**config.mk**
```make
export PLATFORM = asap7
export DESIGN_NAME = tl_arbiter_rd
export DESIGN_NICKNAME = d
export VERILOG_FILES = /design/src/rtl/tl_arbiter_rd.sv
export SDC_FILE = /design/constraint.sdc
export NUM_CORES = 1
export LEC_CHECK = 0
export BUFFER_PORTS_ARGS = -buffer_cell BUFx2_ASAP7_75t_R
export CAP_MARGIN = 10
export CORE_MARGIN = 2
export CORE_UTILIZATION = 45
export CORNER = TC
export CTS_CLUSTER_SIZE = 20
export DETAILED_ROUTE_END_ITERATION = 8
export PLACE_DENSITY_LB_ADDON = 0.15
export SKIP_CTS_REPAIR_TIMING = 1
export SLEW_MARGIN = 20
export SYNTH_ARGS = -nofsm -noshare
export SYNTH_HDL_FRONTEND = slang
export SYNTH_SLANG_ARGS = --single-unit
```
**constraint.sdc**
```tcl
# times in ps, capacitances in fF
create_clock -name clk -period 210 [get_ports clk]
set_input_delay 10.5 -clock clk [delete_from_list [all_inputs] [get_ports clk]]
set_output_delay 10.5 -clock clk [all_outputs]
set_load 0.5 [all_outputs]
```
**src/rtl/tl_arbiter_rd.sv**
```systemverilog
// Four-source read arbiter: pops one word from an upstream FIFO and pushes it downstream.
// Optional build macro TL_ARB_STRICT_PRIO_EN selects fixed priority (source 0 highest) instead of round-robin.
module tl_arbiter_rd #(
    parameter int unsigned DATA_W = 10,
    parameter int unsigned RD_LAT = 2
) (
    input  logic              clk,
    input  logic              reset,
    input  logic [3:0]        src_empty,
    input  logic [DATA_W-1:0] src_data0,
    input  logic [DATA_W-1:0] src_data1,
    input  logic [DATA_W-1:0] src_data2,
    input  logic [DATA_W-1:0] src_data3,
    output logic [3:0]        src_pop,
    input  logic              dst_almost_full,
    output logic              dst_push,
    output logic [DATA_W-1:0] dst_data,
    output logic              busy
);

    localparam logic [1:0] ST_IDLE = 2'd0;
    localparam logic [1:0] ST_POP  = 2'd1;
    localparam logic [1:0] ST_WAIT = 2'd2;
    localparam logic [1:0] ST_CAP  = 2'd3;

    localparam logic [2:0] LAT_M1  = 3'(RD_LAT - 1);
    localparam bit         LAT_ONE = (RD_LAT == 1);

    logic [1:0]        state;
    logic [1:0]        winner;
    logic [1:0]        rr_ptr;
    logic [2:0]        cnt;
    logic              grant_valid;
    logic [1:0]        grant_idx;
    logic [1:0]        search_idx;
    logic [DATA_W-1:0] sel_data;

    // Search starts at the pointer and wraps 3->0; first non-empty source wins.
    always_comb begin
        grant_valid = 1'b0;
        grant_idx   = '0;
        search_idx  = '0;
        for (int unsigned i = 0; i < 4; i++) begin
            search_idx = rr_ptr + 2'(i);
            if (!grant_valid && !src_empty[search_idx]) begin
                grant_valid = 1'b1;
                grant_idx   = search_idx;
            end
        end
    end

    always_comb begin
        sel_data = src_data0;
        case (winner)
            2'd0:    sel_data = src_data0;
            2'd1:    sel_data = src_data1;
            2'd2:    sel_data = src_data2;
            default: sel_data = src_data3;
        endcase
    end

    always_ff @(posedge clk or negedge reset) begin
        if (!reset) begin
            state    <= ST_IDLE;
            winner   <= '0;
            cnt      <= '0;
            src_pop  <= '0;
            dst_push <= 1'b0;
            dst_data <= '0;
        end else begin
            src_pop  <= '0;
            dst_push <= 1'b0;
            case (state)
                ST_IDLE: begin
                    if (!dst_almost_full && grant_valid) begin
                        winner  <= grant_idx;
                        src_pop <= 4'b0001 << grant_idx;
                        state   <= ST_POP;
                    end
                end
                ST_POP: begin
                    cnt   <= LAT_M1;
                    state <= LAT_ONE ? ST_CAP : ST_WAIT;
                end
                ST_WAIT: begin
                    cnt <= cnt - 3'd1;
                    if (cnt == 3'd1)
                        state <= ST_CAP;
                end
                default: begin
                    dst_data <= sel_data;
                    dst_push <= 1'b1;
                    state    <= ST_IDLE;
                end
            endcase
        end
    end

`ifdef TL_ARB_STRICT_PRIO_EN
    assign rr_ptr = '0;
`else
    always_ff @(posedge clk or negedge reset) begin
        if (!reset)
            rr_ptr <= '0;
        else if (state == ST_CAP)
            rr_ptr <= winner + 2'd1;
    end
`endif

    assign busy = (state != ST_IDLE);

    a_pop_onehot0: assert property (@(posedge clk) disable iff (!reset) $onehot0(src_pop));
    a_push_in_idle: assert property (@(posedge clk) disable iff (!reset) dst_push |-> (state == ST_IDLE));

endmodule

```
After elaboration in Yosys (flattened, before gate mapping)
Cells that the tools add are included.
Operators by class
  $add $sub $neg: 5
  order comparisons: 4
  equal/unequal tests: 8
  shift operators: 1
  muxes and demuxes: 24
  reductions and logical operators: 17
Operator list (count)
  one-hot mux 10 bit (3 select lines): 1
  < comparator 2 x 3 -> 1 bit, second input constant: 4
  two-way mux 2 bit: 6
  two-way mux 1 bit: 9
  binary-select mux 1 bit (select 2 bit): 4
  two-way mux 4 bit: 2
  equality test 2 bit, second input constant: 3
  zero test 1 bit: 6
  one-hot mux 2 bit (3 select lines): 1
  one-hot mux 3 bit (2 select lines): 1
  adder 2 x 1 -> 2 bit, second input constant: 2
  adder 2 bit, second input constant: 2
  equality test 2 x 1 -> 1 bit, second input constant: 2
  logical AND 1 bit: 4
  zero test 2 bit: 2
  inequality test 2 bit, second input constant: 2
  AND reduction 2 bit: 2
  nonzero test 2 bit: 2
  << shifter 1 x 2 -> 4 bit, first input constant: 1
  equality test 3 x 1 -> 1 bit, second input constant: 1
  OR reduction 3 bit: 1
  subtractor 3 x 1 -> 3 bit, second input constant: 1
Word-level totals
  flip-flop bits (word level): 24
  bits of input ports: 47
  output and inout bits: 16
  logic and storage cells: 66

Depth between registers and ports, before layout
Gate-level depths: netlist (run 1).
  depth after elaboration: 15
  depth in mapped cells: 6
  depth with buffers taken out: 4

Worst setup path before layout (run 1)
No wires, ideal clock.
  path kind: register to register
  start point: register winner[0]
  end point: register dst_data[4]
  library setup time: 8.4 ps
  arrival: 202.1 ps
  slack: -0.5 ps
  cell stages (with the launch flop): 7
  buffers on the path: 2
  clock period less this slack: 210.5 ps
  cells stage by stage: DFFASRHQNx1 > BUFx6f > BUFx12f > AND2x4 > AO21x1 > AO222x2 > AO21x2
On the way
  cells in the longest elaborated chain, start to end: 2
  elaborated cells on any way between the ends: 4
  classes of those cells: eq/ne (2); mux (1); reduce/logical (1)
Ends and longest elaborated chain
  start: declaration: RTL line 30  | logic [1:0] winner;
  start signal: assignment: RTL line 76  | winner <= grant_idx;
  equality test 2 bit (tied with other cells): RTL line 54  | case (winner)
  one-hot mux 10 bit (3 select lines) *: RTL line 54
  end signal: assignment: RTL line 91  | dst_data <= sel_data;
  end: declaration: RTL line 17  | output logic [DATA_W-1:0] dst_data,
Mark *: on every way between the ends. The rest lies on a longest branch, timed or not.
A chain may end at the register's enable or synchronous reset.

Worst setup path in the final report (run 1)
  start point: register winner[0]
  end point: register dst_data[0]
The elaborated chain is that of the path after synthesis.

==> results of run 1 <==
-- registers in the layout (all words and copies together), names as in the netlist --
signal	cells
state	2
dst_data	10
winner	2
dst_push	1
rr_ptr	2
src_pop	4
cnt	3
-- cell usage after synthesis (all sizes together) --
cell type	n	area share [%]
INV	28	5.9
AO21	26	11
DFFASRHQN	24	43
AND2	15	6.5
NOR2	15	6.2
AO222	9	7.4
BUF	7	4.0
NAND2	4	1.7
OAI21	4	2.2
AND3	3	1.2
AND4	2	0.96
AO221	2	1.4
AO32	2	1.1
OA211	2	1.1
OA21	2	0.96
OR3	2	0.83
AO22	1	0.62
AOI21	1	0.55
AOI22	1	0.69
NOR3	1	0.76
OR4	1	0.48
TIEHI	1	0.21
XNOR2	1	0.76
XOR2	1	0.76
-- worst register-to-register path: stages, from the launching register on --
cell	delay, ps
DFFASRHQNx1	66
BUFx6f	30
AND2x2	26
AO21x1	21
AO222x2	43
AO21x1	22
-- cells by family (layout without fill, tap and decap cells) --
group                  Yosys count  after routing  share of synthesized area (%)
flip-flops                      24             24                           43.0
other                            1             24                          0.207
XOR/XNOR                         2              2                           1.52
buffers and inverters           35            110                           9.85
AO/OA/AOI/OAI                   50             50                           26.9
AND/OR/NAND/NOR                 43             43                           18.6
-- area by class of cell --
type / count / area [sq um] / area share, %
Timing Repair Buffer: 79 / 6.11 / 21.0
Sequential cell: 24 / 9.10 / 31.3
Inverter: 28 / 1.25 / 4.31
Clock buffer: 3 / 0.219 / 0.752
Tie cell: 24 / 1.05 / 3.61
Multi-Input combinational cell: 95 / 9.94 / 34.2
Tap cell: 48 / 1.40 / 4.81
-- routing by layer --
| metal | track usage (%) | up-vias | share of wire [%] |
|---|---|---|---|
| M1 | - | 702 | - |
| M2 | 9.99 | 911 | 33 |
| M3 | 8.98 | 124 | 43 |
| M4 | 2.22 | 50 | 11 |
| M5 | 4.36 | 0 | 13 |
| M6 | 0 | 0 | 0 |
| M7 | 0 | - | 0 |
-- worst max path at each step --
stage / to / slack [ps]
2_1_floorplan: dst_data[4]$_DFFE_PN0N_ / 0.6
3_3_place_gp: dst_data[4]$_DFFE_PN0N_ / 2
3_5_place_dp: dst_data[4]$_DFFE_PN0N_ / 0.02
4_1_cts: dst_data[4]$_DFFE_PN0N_ / -0.5
5_1_grt: dst_data[4]$_DFFE_PN0N_ / -0.5
6_report: dst_data[0]$_DFFE_PN0N_ / 3
-- through the flow --
| step | setup slack [ps] | hold slack [ps] | std cells |
|---|---|---|---|
| floorplan | 0.574 | -10.7 | 178 |
| global placement | 1.68 | 30.6 | 288 |
| detailed placement | 0.0187 | 30.9 | 288 |
| CTS | -0.479 | -29.1 | 291 |
| global route | -0.548 | 0.129 | 301 |
| finish | 2.89 | 1.53 | 301 |
-- cell usage in the layout, fill, tap and decap left out, types with 9 or more instances in the layout --
master / instances
BUFx2: 74
INVx1: 27
AO21x1: 25
DFFASRHQNx1: 24
TIEHIx1: 24
NOR2x1: 15
AND2x2: 14
AO222x2: 9
-- where the power goes --
part	total, W	switching, W	internal (W)
Combinational	0.000462	0.000203	0.000258
Clock	0.0000528	0.0000378	0.0000150
Sequential	0.000240	0.0000402	0.000200
==> metrics.md, run 1 <==
| Metric | Value |
|---|---|
| CP delay by family, top | `compound AO/OA/AOI/OAI gates` |
| DR pass1 iterations | `2` |
| M3 WL post-DR | `218 um` |
| Die Y | `10.9 um` |
| Max Freq | `4830 MHz` |
| Clk_skew | `4.27 ps` |
| Slew at the pin with the worst max-slew slack | `104 ps` |
| CP bufs+invs | `1` |
| Drt drc | `0` |
| Antenna cell count | `0` |
| Total stage count of the critical path | `5` |
| Worst r2r src | `winner[0]$_DFFE_PN0P_` |
| RSZ-0062 raised after global routing | `true` |
| Final nets | `302` |
| Fill cells | `262` |
| Post-route minimum period | `207 ps` |
| R2r setup slk | `3 ps` |
| CTS sink count | `24` |
| Reg2reg path depth | `5` |
| Initial Util | `48.0%` |
| Clk buf depth | `2` |
| ANT nets after route | `0` |
| Total CTS buffers | `3` |
| Port bufs | `62` |
| M4 routed WL | `55 um` |
| Yosys reg bits | `24` |
| Critical path's slowest cell | `DFFASRHQNx1` |
| Reg-to-reg endpoint | `dst_data[0]$_DFFE_PN0N_` |
| Peak supply drop | `5510 uV` |
| GP Congestion | `0.539` |
| Fraction of layout cells with a size suffix above 1 | `45.1%` |
| Final worst path period share | `98.6%` |
| Average wire per standard cell | `1.70 um` |
| Worst rel slew slack | `67.6%` |
| Delay of the slowest cell on the worst path | `66 ps` |
| Number of global-route vias before repair | `1651` |
| Layout area overhead | `37.3%` |
| Average footprint of a synthesized cell | `0.137 sq um` |
| I/O Pins | `63` |
| Mapped Cells | `155` |
| HP Class | `input pin to async pin` |
| Initial DRC Count | `49` |
| Clock Tree Root | `BUFx2` |
| Pleak | `19.3 nW` |
| DP Area | `28.1 sq um` |
| Power consumption | `0.000755 W` |
| Most Frequent Cell on Critical Path | `AO21x1` |
| Detailed-route via count | `1787` |
| Critical Path AT | `256 ps` |
| Distinct cell type count of the synthesized netlist | `31` |
| Max_cap viols | `0` |
| Fin. max-slew vios | `0` |
| Post-Route Setup TNS | `0 ps` |
| Wire length on M2 | `171 um` |
| Utilization after layout | `65.9%` |
| Routed WL | `512 um` |
| CTS tree | `built` |
| Startpoint class of the critical path | `flop` |
| Final setup fails | `0` |
| Outcome | `completed` |
| Num rows | `24` |
| Pwr Density | `26000 nW/um^2` |
| Final instance area | `29.1 sq um` |
| Crit-path max FO | `19` |
| Cell Area, Synth | `21.2 sq um` |
| CP Capture Type | `flop` |
| Worst-Skew Late Latency | `48 ps` |
| GRT Residual Overflow | `0` |
| Crit path cell chain | `BUFx6f > AND2x2 > AO21x1 > AO222x2 > AO21x1` |
| Placeable Area | `44.1 sq um` |
| Final Hold Vio Count | `0` |
| Die ar. | `118 sq um` |
| Largest net degree at the start of global routing | `25` |
| Via density | `5.94` |
| GRT Total Usage | `5.15%` |
| Warnings, synthesis | `1` |
| Chip width | `10.9 um` |
| Share of the yosys chip area belonging to registers | `43.0%` |
| CTS clk-pin slew, worst paths | `38 ps` |
| H-tree depth | `1` |
| Hpwl dp | `426 um` |
| First-pass GRT wire length | `799 um` |
| Crit path launch | `winner[0]$_DFFE_PN0P_` |
| Critical Path RT | `259 ps` |
| Crit Path Class | `flop to flop` |
No activity file was read; power rests on OpenSTA's default activity.
==> run 2, diff against run 1 <==
Settings changed: CORE_UTILIZATION 45 to 50.
Clock period 210 ps to 197 ps, I/O delays scaled along.
==> run 2 against run 1 <==
Effect of this change: clock power rose by 23%; sequential power rose by 9.2%; the flow now finishes with violations (setup timing); wire length rose by 8.8%; non-clock buffer count rose by 28; die area fell by 6.4%; cell count rose by 9.0%; power rose by 19%; largest power group unchanged; clock-buffer cell count did not move; register-to-register slack got worse by 24 ps.
==> metrics.md, run 2 (same netlist as run 1, synthesis figures left out) <==
| Metric | Value |
|---|---|
| Final Hold Vio Count | `0` |
| CP delay by family, top | `compound AO/OA/AOI/OAI gates` |
| Max_cap viols | `0` |
| M4 routed WL | `45 um` |
| Peak supply drop | `10200 uV` |
| Final nets | `330` |
| Largest net degree at the start of global routing | `25` |
| HP Class | `input pin to flop` |
| Pleak | `23.1 nW` |
| Max Freq | `4580 MHz` |
| GRT Residual Overflow | `0` |
| Antenna cell count | `0` |
| CP Capture Type | `flop` |
| First-pass GRT wire length | `786 um` |
| Register area | `9.10 sq um` |
| Most Frequent Cell on Critical Path | `AO21x1` |
| M3 WL post-DR | `254 um` |
| DR pass1 iterations | `2` |
| CTS clk-pin slew, worst paths | `45 ps` |
| GRT Total Usage | `5.48%` |
| Wire length on M2 | `174 um` |
| Drt drc | `0` |
| Commonest non-fill, non-tap cell in the layout | `BUFx2` |
| ANT nets after route | `0` |
| Crit Path Class | `flop to flop` |
| Placeable Area | `39.9 sq um` |
| H-tree depth | `1` |
| Worst rel slew slack | `68.3%` |
| Num rows | `23` |
| Layout area overhead | `51.6%` |
| Clk_skew | `5.05 ps` |
| Outcome | `finished, violations left` |
| Die Y | `10.5 um` |
| Setup WS post-layout | `-21.2 ps` |
| Critical path's slowest cell | `DFFASRHQNx1` |
| Final worst path period share | `111%` |
| CTS sink count | `24` |
| Failing checks | `setup timing` |
| Area of the multi-input gates | `10.6 sq um` |
| Routed WL | `557 um` |
| Worst-Skew Late Latency | `51 ps` |
| Startpoint class of the critical path | `flop` |
| GP Congestion | `0.526` |
| Fin. max-slew vios | `0` |
| Biggest regs | `dst_data: 10 flops, src_pop: 4 flops, cnt: 3 flops` |
| RSZ-0062 raised after global routing | `true` |
| Total CTS buffers | `3` |
| Pwr Density | `28000 nW/um^2` |
| Clock Tree Root | `BUFx2` |
| Fill cells | `188` |
| Chip width | `10.5 um` |
| Max FFs per register | `10` |
| Final setup fails | `17` |
| Number of global-route vias before repair | `1663` |
| Post-Route Setup TNS | `-208 ps` |
| Hpwl dp | `424 um` |
| Die ar. | `110 sq um` |
| CP bufs+invs | `1` |
| Average wire per standard cell | `1.70 um` |
| Crit-path max FO | `6` |
| Final instance area | `32.1 sq um` |
| Post-route minimum period | `218 ps` |
| Initial Util | `53.1%` |
| Via density | `5.87` |
| I/O Pins | `63` |
| CTS tree | `built` |
| Critical Path RT | `248 ps` |
| Initial DRC Count | `43` |
| Fraction of layout cells with a size suffix above 1 | `52.1%` |
| Critical Path AT | `270 ps` |
| Slew at the pin with the worst max-slew slack | `101 ps` |
| Crit path cell chain | `BUFx6f > AND2x2 > AO21x1 > AO222x2 > AO21x1` |
| Detailed-route via count | `1925` |
| Delay of the slowest cell on the worst path | `83 ps` |
| Most frequent cells in the layout | `BUFx2, INVx1, AO21x1, DFFASRHQNx1, TIEHIx1` |
| Largest Register | `dst_data` |
| Port bufs | `62` |
| DP Area | `28.7 sq um` |
| Clk buf depth | `2` |
run 2: per-layer routing:
metal	vias to the layer above	global-route usage (%)	share of wire (%)
M7	-	0	0
M6	2	0	0
M5	2	4.99	15
M4	67	1.86	8.1
M3	129	9.91	46
M2	966	10.5	31
M1	759	-	-
run 2: final timing paths:
path | start | cells past startpoint | endpoint | slack, ps
max reg2reg | winner[0]$_DFFE_PN0P_ | 5 | dst_data[9]$_DFFE_PN0N_ | -21
min reg2reg | dst_data[5]$_DFFE_PN0N_ | 2 | dst_data[5]$_DFFE_PN0N_ | 71
min in group asynchronous | reset | 4 | cnt[2]$_DFFE_PN0P_ | 12
max | winner[0]$_DFFE_PN0P_ | 5 | dst_data[9]$_DFFE_PN0N_ | -21
max in group asynchronous | reset | 4 | winner[0]$_DFFE_PN0P_ | 156
min | src_data1[4] | 3 | dst_data[4]$_DFFE_PN0N_ | 2
run 2: layout make-up:
type | count | area share (%)
clock buffer | 3 | 0.682
clock inverter | 1 | 0.227
inverter | 28 | 3.86
multi-input combinational | 95 | 33.1
sequential | 24 | 28.4
tap | 46 | 4.18
tie | 24 | 3.27
timing repair buffer | 107 | 26.4
run 2: worst min-delay path, cell delays in order:
cell     delay [ps]
BUFx2            16
AO222x2          28
AO21x2           23
run 2: stage by stage:
stage / utilization, % / worst slack (ps) / hold slack [ps] / total power [W] / cells
floorplan: - / -12.4 / -11.3 / 0.000646 / 178
global placement: 72.0 / -15.5 / 30.4 / 0.000769 / 294
detailed placement: 72.0 / -18.0 / 29.9 / 0.000774 / 294
CTS: 72.7 / -23.1 / -33.0 / 0.000834 / 298
global route: 80.4 / -28.0 / 0.360 / 0.000932 / 328
finish: 80.4 / -21.2 / 2.24 / 0.000897 / 328
run 2: where the power goes:
part / total [W] / internal (W) / switching, W
Combinational: 0.000570 / 0.000333 / 0.000237
Clock: 0.0000649 / 0.0000181 / 0.0000469
Sequential: 0.000262 / 0.000213 / 0.0000485
Total: 0.000897 / 0.000565 / 0.000332
